<file path="src/rtl/uart_reg_pkg.sv">
// Shared encodings and helpers for the UART register-file slave.
// Holds the receive/command state types, default bit period and odd-parity helper.
package uart_reg_pkg;

  localparam int DEFAULT_BIT_CYC = 434;

  typedef enum logic [2:0] {
    RX_IDLE,
    RX_START,
    RX_DATA,
    RX_PARITY,
    RX_STOP
  } rx_state_t;

  typedef enum logic [2:0] {
    WAIT_CMD,
    WAIT_WDATA,
    READ_GAP,
    TX_START,
    TX_DATA,
    TX_PARITY,
    TX_STOP
  } cmd_state_t;

  function automatic logic odd_par(input logic [7:0] data);
    return ~^data;
  endfunction

endpackage

</file>
<file path="src/rtl/uart_rx_byte.sv">
// Oversampling UART byte receiver: 2-flop synchronizer, start-bit glitch filter,
// 8N-odd-parity deserializer with a one-cycle byte_vld strobe after the stop sample.
module uart_rx_byte
  import uart_reg_pkg::*;
#(
  parameter int BIT_CYC = DEFAULT_BIT_CYC
) (
  input  logic       clk,
  input  logic       rst_n,
  input  logic       rx,
  output logic       byte_vld,
  output logic [7:0] rx_byte,
  output logic       par_ok,
  output logic       stop_ok,
  output logic       rx_busy
);

  localparam int CNT_W = $clog2(BIT_CYC);
  localparam logic [CNT_W-1:0] MID  = CNT_W'(BIT_CYC / 2 - 1);
  localparam logic [CNT_W-1:0] LAST = CNT_W'(BIT_CYC - 1);

  rx_state_t        state, state_nxt;
  logic [CNT_W-1:0] clk_cnt, clk_cnt_nxt;
  logic [2:0]       bit_cnt, bit_cnt_nxt;
  logic [7:0]       shreg, shreg_nxt;
  logic             par_ok_nxt, stop_ok_nxt, byte_vld_nxt;
  logic             rx_meta, rx_s, rx_d;

  // Synchronizer plus one extra delayed copy for falling-edge detection; idle high.
  always_ff @(posedge clk or negedge rst_n) begin
    if (!rst_n) begin
      rx_meta <= 1'b1;
      rx_s    <= 1'b1;
      rx_d    <= 1'b1;
    end else begin
      rx_meta <= rx;
      rx_s    <= rx_meta;
      rx_d    <= rx_s;
    end
  end

  always_ff @(posedge clk or negedge rst_n) begin
    if (!rst_n) begin
      state    <= RX_IDLE;
      clk_cnt  <= '0;
      bit_cnt  <= '0;
      shreg    <= '0;
      par_ok   <= 1'b0;
      stop_ok  <= 1'b0;
      byte_vld <= 1'b0;
    end else begin
      state    <= state_nxt;
      clk_cnt  <= clk_cnt_nxt;
      bit_cnt  <= bit_cnt_nxt;
      shreg    <= shreg_nxt;
      par_ok   <= par_ok_nxt;
      stop_ok  <= stop_ok_nxt;
      byte_vld <= byte_vld_nxt;
    end
  end

  always_comb begin
    state_nxt    = state;
    clk_cnt_nxt  = clk_cnt;
    bit_cnt_nxt  = bit_cnt;
    shreg_nxt    = shreg;
    par_ok_nxt   = par_ok;
    stop_ok_nxt  = stop_ok;
    byte_vld_nxt = 1'b0;
    case (state)
      RX_IDLE: begin
        if (rx_d && !rx_s) begin
          state_nxt   = RX_START;
          clk_cnt_nxt = '0;
        end
      end
      // After the mid-start sample the counter runs a full bit, so later samples stay mid-bit.
      RX_START: begin
        if (clk_cnt == MID) begin
          clk_cnt_nxt = '0;
          bit_cnt_nxt = '0;
          state_nxt   = rx_s ? RX_IDLE : RX_DATA;
        end else begin
          clk_cnt_nxt = clk_cnt + CNT_W'(1);
        end
      end
      RX_DATA: begin
        if (clk_cnt == LAST) begin
          clk_cnt_nxt = '0;
          shreg_nxt   = {rx_s, shreg[7:1]};
          bit_cnt_nxt = bit_cnt + 3'd1;
          if (bit_cnt == 3'd7) state_nxt = RX_PARITY;
        end else begin
          clk_cnt_nxt = clk_cnt + CNT_W'(1);
        end
      end
      RX_PARITY: begin
        if (clk_cnt == LAST) begin
          clk_cnt_nxt = '0;
          par_ok_nxt  = (rx_s == odd_par(shreg));
          state_nxt   = RX_STOP;
        end else begin
          clk_cnt_nxt = clk_cnt + CNT_W'(1);
        end
      end
      RX_STOP: begin
        if (clk_cnt == LAST) begin
          clk_cnt_nxt  = '0;
          stop_ok_nxt  = rx_s;
          byte_vld_nxt = 1'b1;
          state_nxt    = RX_IDLE;
        end else begin
          clk_cnt_nxt = clk_cnt + CNT_W'(1);
        end
      end
      default: state_nxt = RX_IDLE;
    endcase
  end

  assign rx_byte = shreg;
  assign rx_busy = (state != RX_IDLE);

endmodule

</file>
<file path="src/rtl/uart_reg_slave.sv">
// UART register-file slave: decodes {rw, addr} commands, writes the register
// array or serializes an odd-parity read reply back on tx.
module uart_reg_slave
  import uart_reg_pkg::*;
#(
  parameter int ADDR_W        = 7,
  parameter int BIT_CYC       = DEFAULT_BIT_CYC,
  parameter int TURNAROUND    = 16,
  parameter int WDATA_TIMEOUT = 2000
) (
  input  logic              clk,
  input  logic              rst_n,
  input  logic              rx,
  output logic              tx,
  output logic              wr_pulse,
  output logic [ADDR_W-1:0] wr_addr,
  output logic [7:0]        wr_data,
  output logic              err_parity,
  output logic              err_frame,
  output logic              busy,
  input  logic [ADDR_W-1:0] dbg_addr,
  output logic [7:0]        dbg_data
);

  localparam int DEPTH = 1 << ADDR_W;
  localparam int CNT_W = 16;
  localparam logic [CNT_W-1:0] GAP_LAST = CNT_W'(BIT_CYC / 2 - 1 + TURNAROUND - 1);
  localparam logic [CNT_W-1:0] BIT_LAST = CNT_W'(BIT_CYC - 1);
  localparam logic [CNT_W-1:0] TO_LAST  = CNT_W'(WDATA_TIMEOUT - 1);

  logic              byte_vld, par_ok, stop_ok, rx_busy;
  logic [7:0]        rx_byte;

  cmd_state_t        state, state_nxt;
  logic [CNT_W-1:0]  cnt, cnt_nxt;
  logic [2:0]        bit_cnt, bit_cnt_nxt;
  logic [ADDR_W-1:0] addr, addr_nxt;
  logic [7:0]        rdata, rdata_nxt;
  logic              reg_we, err_par_nxt, err_frm_nxt, tx_nxt;
  logic [7:0]        regs [DEPTH];

  uart_rx_byte #(.BIT_CYC(BIT_CYC)) u_rx (
    .clk      (clk),
    .rst_n    (rst_n),
    .rx       (rx),
    .byte_vld (byte_vld),
    .rx_byte  (rx_byte),
    .par_ok   (par_ok),
    .stop_ok  (stop_ok),
    .rx_busy  (rx_busy)
  );

  always_ff @(posedge clk or negedge rst_n) begin
    if (!rst_n) begin
      state      <= WAIT_CMD;
      cnt        <= '0;
      bit_cnt    <= '0;
      addr       <= '0;
      rdata      <= '0;
      tx         <= 1'b1;
      wr_pulse   <= 1'b0;
      wr_addr    <= '0;
      wr_data    <= '0;
      err_parity <= 1'b0;
      err_frame  <= 1'b0;
    end else begin
      state      <= state_nxt;
      cnt        <= cnt_nxt;
      bit_cnt    <= bit_cnt_nxt;
      addr       <= addr_nxt;
      rdata      <= rdata_nxt;
      tx         <= tx_nxt;
      wr_pulse   <= reg_we;
      err_parity <= err_par_nxt;
      err_frame  <= err_frm_nxt;
      if (reg_we) begin
        wr_addr <= addr;
        wr_data <= rx_byte;
      end
    end
  end

  always_ff @(posedge clk or negedge rst_n) begin
    if (!rst_n) begin
      for (int i = 0; i < DEPTH; i++) regs[i] <= '0;
    end else if (reg_we) begin
      regs[addr] <= rx_byte;
    end
  end

  // One shared counter serves the write-data timeout, the read turnaround and the TX bit period.
  always_comb begin
    state_nxt   = state;
    cnt_nxt     = cnt;
    bit_cnt_nxt = bit_cnt;
    addr_nxt    = addr;
    rdata_nxt   = rdata;
    reg_we      = 1'b0;
    err_par_nxt = 1'b0;
    err_frm_nxt = 1'b0;
    tx_nxt      = 1'b1;
    case (state)
      WAIT_CMD: begin
        if (byte_vld) begin
          if (!par_ok || !stop_ok) begin
            err_par_nxt = !par_ok;
            err_frm_nxt = !stop_ok;
          end else begin
            addr_nxt = rx_byte[ADDR_W-1:0];
            cnt_nxt  = '0;
            if (rx_byte[7]) begin
              state_nxt = WAIT_WDATA;
            end else begin
              rdata_nxt = regs[rx_byte[ADDR_W-1:0]];
              state_nxt = READ_GAP;
            end
          end
        end
      end
      // A byte already in flight at the deadline is allowed to finish.
      WAIT_WDATA: begin
        if (byte_vld) begin
          if (par_ok && stop_ok) begin
            reg_we = 1'b1;
          end else begin
            err_par_nxt = !par_ok;
            err_frm_nxt = !stop_ok;
          end
          state_nxt = WAIT_CMD;
        end else if (cnt == TO_LAST) begin
          if (!rx_busy) begin
            err_frm_nxt = 1'b1;
            state_nxt   = WAIT_CMD;
          end
        end else begin
          cnt_nxt = cnt + CNT_W'(1);
        end
      end
      READ_GAP: begin
        if (cnt == GAP_LAST) begin
          cnt_nxt   = '0;
          state_nxt = TX_START;
        end else begin
          cnt_nxt = cnt + CNT_W'(1);
        end
      end
      TX_START: begin
        tx_nxt = 1'b0;
        if (cnt == BIT_LAST) begin
          cnt_nxt     = '0;
          bit_cnt_nxt = '0;
          state_nxt   = TX_DATA;
        end else begin
          cnt_nxt = cnt + CNT_W'(1);
        end
      end
      TX_DATA: begin
        tx_nxt = rdata[bit_cnt];
        if (cnt == BIT_LAST) begin
          cnt_nxt     = '0;
          bit_cnt_nxt = bit_cnt + 3'd1;
          if (bit_cnt == 3'd7) state_nxt = TX_PARITY;
        end else begin
          cnt_nxt = cnt + CNT_W'(1);
        end
      end
      TX_PARITY: begin
        tx_nxt = odd_par(rdata);
        if (cnt == BIT_LAST) begin
          cnt_nxt   = '0;
          state_nxt = TX_STOP;
        end else begin
          cnt_nxt = cnt + CNT_W'(1);
        end
      end
      TX_STOP: begin
        if (cnt == BIT_LAST) begin
          cnt_nxt   = '0;
          state_nxt = WAIT_CMD;
        end else begin
          cnt_nxt = cnt + CNT_W'(1);
        end
      end
      default: state_nxt = WAIT_CMD;
    endcase
  end

  assign busy     = (state != WAIT_CMD);
  assign dbg_data = regs[dbg_addr];

endmodule

</file>
<file path="config.mk">
export PLATFORM = ihp-sg13g2
export DESIGN_NAME = uart_reg_slave
export DESIGN_NICKNAME = d
export VERILOG_FILES = /design/src/rtl/uart_reg_pkg.sv /design/src/rtl/uart_rx_byte.sv /design/src/rtl/uart_reg_slave.sv
export SDC_FILE = /design/constraint.sdc
export NUM_CORES = 2
export LEC_CHECK = 0
export ABC_AREA = 1
export ABC_CLOCK_PERIOD_IN_PS = 3650
export BUFFER_PORTS_ARGS = -buffer_cell sg13g2_buf_2
export CELL_PAD_IN_SITES_DETAIL_PLACEMENT = 1
export CELL_PAD_IN_SITES_GLOBAL_PLACEMENT = 1
export CORE_MARGIN = 18
export CORE_UTILIZATION = 45
export DETAILED_ROUTE_END_ITERATION = 10
export GPL_ROUTABILITY_DRIVEN = 0
export PLACE_DENSITY = 0.8
export SYNTH_ARGS = -nofsm -noshare
export SYNTH_HDL_FRONTEND = slang
export SYNTH_HIERARCHICAL = 1
export SYNTH_SLANG_ARGS = --single-unit
</file>
<file path="constraint.sdc">
create_clock -name clk -period 3.65 [get_ports clk]
set_input_delay 0.73 -clock clk [delete_from_list [all_inputs] [get_ports clk]]
set_output_delay 0.73 -clock clk [all_outputs]
set_load 0.005 [all_outputs]
</file>
<file path="ihp-sg13g2_excerpts/config.mk">
# Excerpt of ihp-sg13g2/config.mk
# The design's config.mk overrides what is set with ?=.
export DONT_USE_CELLS += \
sg13g2_lgcp_1 \
sg13g2_sighold \
sg13g2_slgcp_1 \
sg13g2_dfrbp_2
export IO_PLACER_V ?= Metal2
export IO_PLACER_H ?= Metal3
export CORE_MARGIN ?= 17.5
export PLACE_DENSITY ?= 0.65
export MIN_ROUTING_LAYER    ?= Metal2
export MAX_ROUTING_LAYER    ?= Metal5
</file>
<file path="ihp-sg13g2_excerpts/tech.lef">
# Excerpt of ihp-sg13g2/lef/sg13g2_tech.lef
LAYER Metal1
  TYPE ROUTING ;
  DIRECTION HORIZONTAL ;
  PITCH 0.42 ;
  WIDTH 0.16 ;
END Metal1
LAYER Metal2
  TYPE ROUTING ;
  DIRECTION VERTICAL ;
  PITCH 0.48 ;
  WIDTH 0.20 ;
END Metal2
LAYER Metal3
  TYPE ROUTING ;
  DIRECTION HORIZONTAL ;
  PITCH 0.42 ;
  WIDTH 0.20 ;
END Metal3
LAYER Metal4
  TYPE ROUTING ;
  DIRECTION VERTICAL ;
  PITCH 0.48 ;
  WIDTH 0.20 ;
END Metal4
LAYER Metal5
  TYPE ROUTING ;
  DIRECTION HORIZONTAL ;
  PITCH 0.42 ;
  WIDTH 0.20 ;
END Metal5
# Excerpt of ihp-sg13g2/lef/sg13g2_stdcell.lef
SITE CoreSite
  CLASS CORE ;
  SIZE 0.48 BY 3.78 ;
END CoreSite
</file>
<file path="ihp-sg13g2_excerpts/setRC.tcl">
# Excerpt of ihp-sg13g2/setRC.tcl
# kohm/um and pF/um, for estimates until the routed wires are extracted.
set_layer_rc -layer Metal2 -resistance 2.53519E-03 -capacitance 1.69121E-04
set_layer_rc -layer Metal3 -resistance 1.54329E-03 -capacitance 1.82832E-04
set_layer_rc -layer Metal4 -resistance 6.31424E-04 -capacitance 1.66454E-04
set_layer_rc -layer Metal5 -resistance 6.84051E-04 -capacitance 8.57431E-05
set_wire_rc -signal -resistance 2.07259E-03 -capacitance 1.73072E-04
set_wire_rc -clock -resistance 2.48603E-03 -capacitance 1.44812E-04
</file>
<file path="ihp-sg13g2_excerpts/cells.lib">
/* Parts of the Liberty data used for synthesis and timing (excerpt, values as in the source). It
   holds, for a selection of cell families, the type with the most total area after synthesis. Some
   cells of the worst setup path after layout are included. Delay tables are given for some arcs of
   that path, cut to the rows and columns near its slews and loads. Of an arc's conditions, only
   those that set its delay on the path are kept. Other cells, attributes and tables are omitted. */
/* ihp-sg13g2/lib/sg13g2_stdcell_typ_1p20V_25C.lib */
library (sg13g2_stdcell_typ_1p20V_25C) {
  delay_model : table_lookup;
  capacitive_load_unit (1,pf);
  leakage_power_unit : "1pW";
  time_unit : "1ns";
  voltage_unit : "1V";
  nom_temperature : 25;
  nom_voltage : 1.2;
  operating_conditions (sg13g2_stdcell_typ_1p20V_25C) {
    process : 1;
    temperature : 25;
    voltage : 1.2;
  }
  lu_table_template (TIMING_DELAY_7x7ds1) {
    variable_1 : input_net_transition;
    variable_2 : total_output_net_capacitance;
  }
  cell (sg13g2_a21o_1) {
    area : 12.7008;
    pin (X) {
      direction : "output";
      function : "((A1*A2)+B1)";
      timing () {
        related_pin : "A2";
        timing_sense : positive_unate;
        timing_type : combinational;
        when : "!B1";
        cell_rise (TIMING_DELAY_7x7ds1) {
          index_1 ("0.0186, 0.0966");
          index_2 ("0.001, 0.0234");
          values ( \
            "0.0846909, 0.155278", \
            "0.117911, 0.188922" \
          );
        }
      }
    }
    pin (A1) {
      direction : "input";
      capacitance : 0.00271758;
    }
    pin (A2) {
      direction : "input";
      capacitance : 0.00280734;
    }
    pin (B1) {
      direction : "input";
      capacitance : 0.00263163;
    }
  }
  cell (sg13g2_a21oi_1) {
    area : 9.072;
    cell_leakage_power : 114.477;
    pin (Y) {
      direction : "output";
      function : "!((A1*A2)+B1)";
    }
    pin (A1) {
      direction : "input";
      capacitance : 0.00301392;
    }
    pin (A2) {
      direction : "input";
      capacitance : 0.00304949;
    }
    pin (B1) {
      direction : "input";
      capacitance : 0.00287829;
    }
  }
  cell (sg13g2_buf_1) {
    area : 7.2576;
    pin (X) {
      direction : "output";
      function : "A";
      timing () {
        related_pin : "A";
        timing_sense : positive_unate;
        timing_type : combinational;
        cell_rise (TIMING_DELAY_7x7ds1) {
          index_1 ("0.0186, 0.0966, 0.174");
          index_2 ("0.001, 0.0234");
          values ( \
            "0.0497009, 0.115315", \
            "0.0829743, 0.149228", \
            "0.103788, 0.170779" \
          );
        }
      }
    }
    pin (A) {
      direction : "input";
      capacitance : 0.00226339;
    }
  }
  cell (sg13g2_buf_8) {
    area : 23.5872;
    pin (X) {
      direction : "output";
      function : "A";
      timing () {
        related_pin : "A";
        timing_sense : positive_unate;
        timing_type : combinational;
        cell_rise (TIMING_DELAY_7x7ds1) {
          index_1 ("0.0966, 0.174, 0.3294");
          index_2 ("0.001, 0.1872");
          values ( \
            "0.0936785, 0.167695", \
            "0.118276, 0.194256", \
            "0.153844, 0.234287" \
          );
        }
      }
    }
    pin (A) {
      direction : "input";
      capacitance : 0.00856578;
    }
  }
  cell (sg13g2_dfrbpq_1) {
    area : 48.9888;
    cell_leakage_power : 510.516;
    pin (Q) {
      direction : "output";
      function : "IQ";
    }
    pin (CLK) {
      direction : "input";
      capacitance : 0.00276968;
    }
    pin (D) {
      direction : "input";
      capacitance : 0.00141962;
    }
    pin (RESET_B) {
      direction : "input";
      capacitance : 0.00508666;
    }
    ff (IQ,IQN) {
      clear : "RESET_B'";
      clocked_on : "CLK";
      next_state : "D";
    }
  }
  cell (sg13g2_inv_1) {
    area : 5.4432;
    cell_leakage_power : 63.0032;
    pin (Y) {
      direction : "output";
      function : "!(A)";
    }
    pin (A) {
      direction : "input";
      capacitance : 0.00286745;
    }
  }
  cell (sg13g2_nand2_1) {
    area : 7.2576;
    cell_leakage_power : 81.2456;
    pin (Y) {
      direction : "output";
      function : "!(A*B)";
      timing () {
        related_pin : "A";
        timing_sense : negative_unate;
        timing_type : combinational;
        cell_fall (TIMING_DELAY_7x7ds1) {
          index_1 ("0.0186, 0.0966");
          index_2 ("0.0234, 0.039, 0.0648");
          values ( \
            "0.124142, 0.187883, 0.29313", \
            "0.165599, 0.230177, 0.335584" \
          );
        }
      }
    }
    pin (A) {
      direction : "input";
      capacitance : 0.00288593;
    }
    pin (B) {
      direction : "input";
      capacitance : 0.00297812;
    }
  }
  cell (sg13g2_nand3_1) {
    area : 9.072;
    pin (Y) {
      direction : "output";
      function : "!(A*B*C)";
      timing () {
        related_pin : "A";
        timing_sense : negative_unate;
        timing_type : combinational;
        cell_rise (TIMING_DELAY_7x7ds1) {
          index_1 ("0.0186, 0.0966");
          index_2 ("0.001, 0.0234, 0.039");
          values ( \
            "0.0256186, 0.0893872, 0.132626", \
            "0.0492942, 0.132368, 0.176997" \
          );
        }
      }
    }
    pin (A) {
      direction : "input";
      capacitance : 0.00287977;
    }
    pin (B) {
      direction : "input";
      capacitance : 0.00300949;
    }
    pin (C) {
      direction : "input";
      capacitance : 0.00297917;
    }
  }
  cell (sg13g2_o21ai_1) {
    area : 9.072;
    cell_leakage_power : 126.64;
    pin (Y) {
      direction : "output";
      function : "!((A1+A2)*B1)";
      timing () {
        related_pin : "A1";
        timing_sense : negative_unate;
        timing_type : combinational;
        cell_rise (TIMING_DELAY_7x7ds1) {
          index_1 ("0.0186, 0.0966");
          index_2 ("0.001, 0.0234");
          values ( \
            "0.0668415, 0.223627", \
            "0.0953483, 0.256032" \
          );
        }
      }
    }
    pin (A1) {
      direction : "input";
      capacitance : 0.00337155;
    }
    pin (A2) {
      direction : "input";
      capacitance : 0.0033406;
    }
    pin (B1) {
      direction : "input";
      capacitance : 0.00320963;
    }
  }
}
</file>
# ---- The excerpt's cells in the synthesized netlist
# cell n area_um2
set synth_cells_by_type {}
lappend synth_cells_by_type {dfrbpq_1 1109 54328.6}
lappend synth_cells_by_type {nand2_1 2097 15219.2}
lappend synth_cells_by_type {o21ai_1 1638 14859.9}
lappend synth_cells_by_type {nand3_1 1118 10142.5}
lappend synth_cells_by_type {a21oi_1 661 5996.6}
lappend synth_cells_by_type {inv_1 599 3260.5}
lappend synth_cells_by_type {buf_8 131 3089.9}
lappend synth_cells_by_type {buf_1 213 1545.9}
lappend synth_cells_by_type {a21o_1 18 228.6}
lappend synth_cells_by_type {{other types (25)} 1253 13302.6}
lappend synth_cells_by_type {{all cells} 8837 121974.2}

# ---- Slew, load and delay along the final worst setup path
# With extracted wires. A load is pins plus wire; the timer also models wire resistance, so a delay can differ from the table's value at that load.
dict set report layout_path_start {
  path_kind {input to output}
  input_arrival_ns 0.7300
}
# cell arc edge_in_out input_wire_delay_ns input_transition_ns load_cap_pF cell_delay_ns t_out_ns
set layout_arcs {}
lappend layout_arcs {buf_2 A->X rise->rise 0.0000 0.0001 0.0529 0.1239 0.8539}
lappend layout_arcs {buf_2 A->X rise->rise 0.0031 0.1144 0.0480 0.1717 1.0288}
lappend layout_arcs {buf_8 A->X rise->rise 0.0014 0.1050 0.0795 0.1253 1.1554}
lappend layout_arcs {buf_2 A->X rise->rise 0.0055 0.0548 0.0497 0.1471 1.3079}
lappend layout_arcs {buf_2 A->X rise->rise 0.0021 0.1077 0.0399 0.1572 1.4672}
lappend layout_arcs {a21o_1 A2->X rise->rise 0.0005 0.0911 0.0044 0.1264 1.5941}
lappend layout_arcs {a21oi_1 B1->Y rise->fall 0.0000 0.0369 0.0054 0.0387 1.6328}
lappend layout_arcs {o21ai_1 A1->Y fall->rise 0.0000 0.0655 0.0088 0.1390 1.7718}
lappend layout_arcs {nand3_1 A->Y rise->fall 0.0001 0.1219 0.0039 0.0948 1.8668}
lappend layout_arcs {nand3_1 A->Y fall->rise 0.0000 0.0726 0.0260 0.1263 1.9932}
lappend layout_arcs {nand3b_1 B->Y rise->fall 0.0008 0.1343 0.0120 0.1639 2.1579}
lappend layout_arcs {nand2b_1 B->Y fall->rise 0.0002 0.1637 0.0040 0.0779 2.2360}
lappend layout_arcs {nand2_1 A->Y rise->fall 0.0000 0.0576 0.0416 0.2185 2.4545}
lappend layout_arcs {nand2_1 A->Y fall->rise 0.0022 0.2517 0.0209 0.1748 2.6315}
lappend layout_arcs {buf_1 A->X rise->rise 0.0006 0.1480 0.0060 0.1118 2.7439}
lappend layout_arcs {buf_2 A->X rise->rise 0.0001 0.0381 0.0120 0.0823 2.8262}
dict set report layout_capture {
  t_arrival_ns 2.8264
  required_time_ns 2.9200
  setup_slack_ns 0.0936
}

==> results.md <==
- Worst-Margin Slew: around 0.95 ns
- Worst path depth: 16
- Sequential-to-total area share from yosys stat: between 40% and 50%
- RSZ-0062 raised after global routing: yes
- Cell variety after synth: 34
- CP max stage delay: 0.22 ns
- Crit path top cell by count: buf_2
- Sw frac: between 10% and 20%
- Final min period: ~3.6 ns
- Slowest stage cell, crit path: nand2_1
- Syn-to-layout area delta: 7.648%
- CP arrival: between 2 and 3 ns
- Critical path, cell by cell: buf_2 > buf_2 > buf_8 > buf_2 > buf_2 > a21o_1 > a21oi_1 > o21ai_1 > nand3_1 > nand3_1 > nand3b_1 > nand2b_1 > nand2_1 > nand2_1 > buf_1 > buf_2
- Worst EP required: 2.92 ns
- Hold Path Depth: 0
- Crit path capture: dbg_data[4]
- Top post-synthesis cells by count: nand2_1 (2,097), o21ai_1 (1,638), nand3_1 (1,118)
- Share of layout cells above drive strength 1: approximately 5.4%
- DR WL/cell: 36.55 um
- R2R depth: 15
- Antenna viol nets, final: 0
- Crit share post-route: a little over nine tenths
- I/O pins: 38
- Yosys reg bits: 1,109
- Fmax: 281.2 MHz
- Core area: about 270,000 um2
- Maximum fanout along the worst path: 8
- Reg-to-Reg End: rdata[5]
- Max cap viols: 0
- Simple-gate portion of the synthesized area: ~26%
- Mux cell area share after synthesis: less than 1%
- Largest cells by area after synthesis: dfrbpq_1 (45%), nand2_1 (12%), o21ai_1 (12%)
- P_int: around 0.025 W
- Min Hold Slack: between 0.15 and 0.2 ns
- Setup bufs post-CTS: 0
- First-pass GRT wire length: around 520,000 um
- Port Buffer Count: 37
- Crit path launch: dbg_addr[2]
- Final cell count without fillers: 9,609
- Sum of negative setup slack: 0 ns
- FP Rows: 137
- Critical Path Sink Type: primary output
- Outcome: complete, but fails checks
- Antenna violations before repair: 0
- Synth warn: 4
- Relative slew margins: between 60 and 70%
- Longest Clk Path Bufs: 4
- Tapcell Cnt: 0
- Vias in the first global route: 66,310
- Final setup fails: 0
- Post-synth top area cell: dfrbpq_1
- CP startpoint kind: input port
- Filler Cells Inserted: between 15,000 and 20,000
- Post-synth top area share: about 45%
- Clock power frac: between 40% and 50%
- Critical path class: input port to primary output
- Post-Route WL: around 350,000 um
- Die Area: just over 300,000 um2
- Fin nets: 9,607
- Residual DRC: 0
- Setup ws final: about 0.094 ns
- XOR/XNOR share of the synthesized area: less than 1%
- P_leak: just over 8000 nW
- Syn nets: around 9,000
- Largest net degree at the start of global routing: 17
- Initial detailed-routing violation count: around 5,400
- Drt pass-1 iters: 5
- Syn Std Cell Area: around 120,000 um2
- Post-synthesis compound-gate area fraction: 17.45%
- Reg2Reg Launch Point: u_rx/rx_byte[2]
- Largest family of logic cells by synthesized area: simple AND/OR/NAND/NOR gates
- CP Buf/Inv Count: 7
- P_sw: approximately 0.005 W
- Worst-path clk slew: around 0.020 ns
- Die H: 556.6 um
- Mapped Avg Cell Area: 13.80 um2
- Max Slew Vio Count: 0
- Post-synthesis cell count: 8,837
- Placed Cells: between 9,000 and 10,000
- Count leader, synth: nand2_1
- Fin. Hold Viols: 0
- Final design utilization: approximately 50%
- Total CTS buffers: ~190
- Max-fanout violation count: 1
- CTS Root Cell: buf_16
- Comb power frac: under 10%
- GRT Overall Usage: between 10 and 15%
- Routed vias/inst: ~7.0
- Post-place setup slack: -0.02036 ns
- Maximum vdd drop: roughly 9 mV
- Via count: around 68,000
- Failing checks: max-fanout violations
- H-tree Lvls: 5
- Starting density of the core: around 45%
- Total global routing overflow: 0
- R2r setup slk: 0.52 ns
- PwrDens: between 200 and 250 nW/um2
- Clock sinks: 1,109
- Clk Latency, worst-skew pair: around 0.43 ns
- CTS tree: built
- Primary FF master, synth: dfrbpq_1
- Clock Skews: 0.02364 ns
- Die X: about 560 um
- Hpwl dp: between 200,000 and 300,000 um
- Worst path top cell family by delay: buffers and inverters
- Flop pwr share: 55.6%
- Hold crit path type: register to register
[logic make-up after synthesis]
family | Yosys count
simple gates | 3879
flops | 1109
buf+inv | 1494
xor+xnor | 15
compound gates | 2335
mux | 5
[power groups by stage]
stage               combinational [W]  clock (W)  sequential (W)
global placement              0.00110          0          0.0166
detailed placement            0.00113          0          0.0166
CTS                           0.00114     0.0120          0.0165
floorplan                    0.000549          0          0.0167
global route                  0.00126     0.0124          0.0165
finish                        0.00116     0.0120          0.0165
[worst min-delay path by stage]
stage	endpoint	slack (ns)	startpoint
2_1_floorplan	u_rx/rx_s	0.18	u_rx/rx_meta
4_1_cts	u_rx/rx_s	0.19	u_rx/rx_meta
3_3_place_gp	u_rx/rx_s	0.19	u_rx/rx_meta
6_report	u_rx/rx_s	0.19	u_rx/rx_meta
3_5_place_dp	u_rx/rx_s	0.19	u_rx/rx_meta
5_1_grt	u_rx/rx_s	0.20	u_rx/rx_meta
[timing repair]
action                                  in CTS  in global routing
resized for setup                            1                 15
endpoints found under the hold margin        0                  0
hold buffers                                 0                  0
endpoints found under the setup margin       1                  6
pin swaps                                    1                  4
[routing by layer]
metal	up-vias	global-route usage, %	routed length [um]
Metal3	2941	22.54	156000
Metal2	33130	34.25	171200
Metal4	70	0.9297	23190
Metal5	-	0.02598	829
Metal1	31550	-	-
[cells in the final DEF (no fill, tap or decap), types with 167 or more instances in the layout]
cell / instances
nand2_1: 2095
inv_1: 599
buf_2: 168
nand2b_1: 272
a21oi_1: 660
dfrbpq_1: 1109
o21ai_1: 1638
buf_16: 199
buf_1: 1240
nor2_1: 167
nand3_1: 1118
[area by class of cell]
| type | instances | area, um2 | share of cell area, % |
|---|---|---|---|
| Inverter | 605 | 3309 | 2.520 |
| Sequential cell | 1109 | 54330 | 41.38 |
| Timing Repair Buffer | 1459 | 11540 | 8.786 |
| Antenna cell | 1 | 5.443 | 0.004145 |
| Multi-Input combinational cell | 6234 | 53090 | 40.43 |
| Clock inverter | 2 | 12.70 | 0.009673 |
| Clock buffer | 199 | 9027 | 6.875 |
[worst reg2reg max path: cells and delay by family, from the launching register on]
kind / cells / stage delay, ns
simple gates: 10 / 1.16
buf+inv: 5 / 1.45
flops: 1 / 0.40
[per-stage QoR]
stage / power [W] / instance area, um2
finish: 0.02968 / 131300
global route: 0.03018 / 131300
CTS: 0.02961 / 131300
detailed placement: 0.01778 / 122200
global placement: 0.01774 / 122200
floorplan: 0.01720 / 122000
[state kept, by name, indices dropped and copies added, names as in the netlist, 7 cells and up]
signal	count
addr	7
wr_addr	7
regs	1024
rdata	8
u_rx/clk_cnt	9
cnt	16
u_rx/rx_byte	8
wr_data	8
No activity file was read; power rests on OpenSTA's default activity.
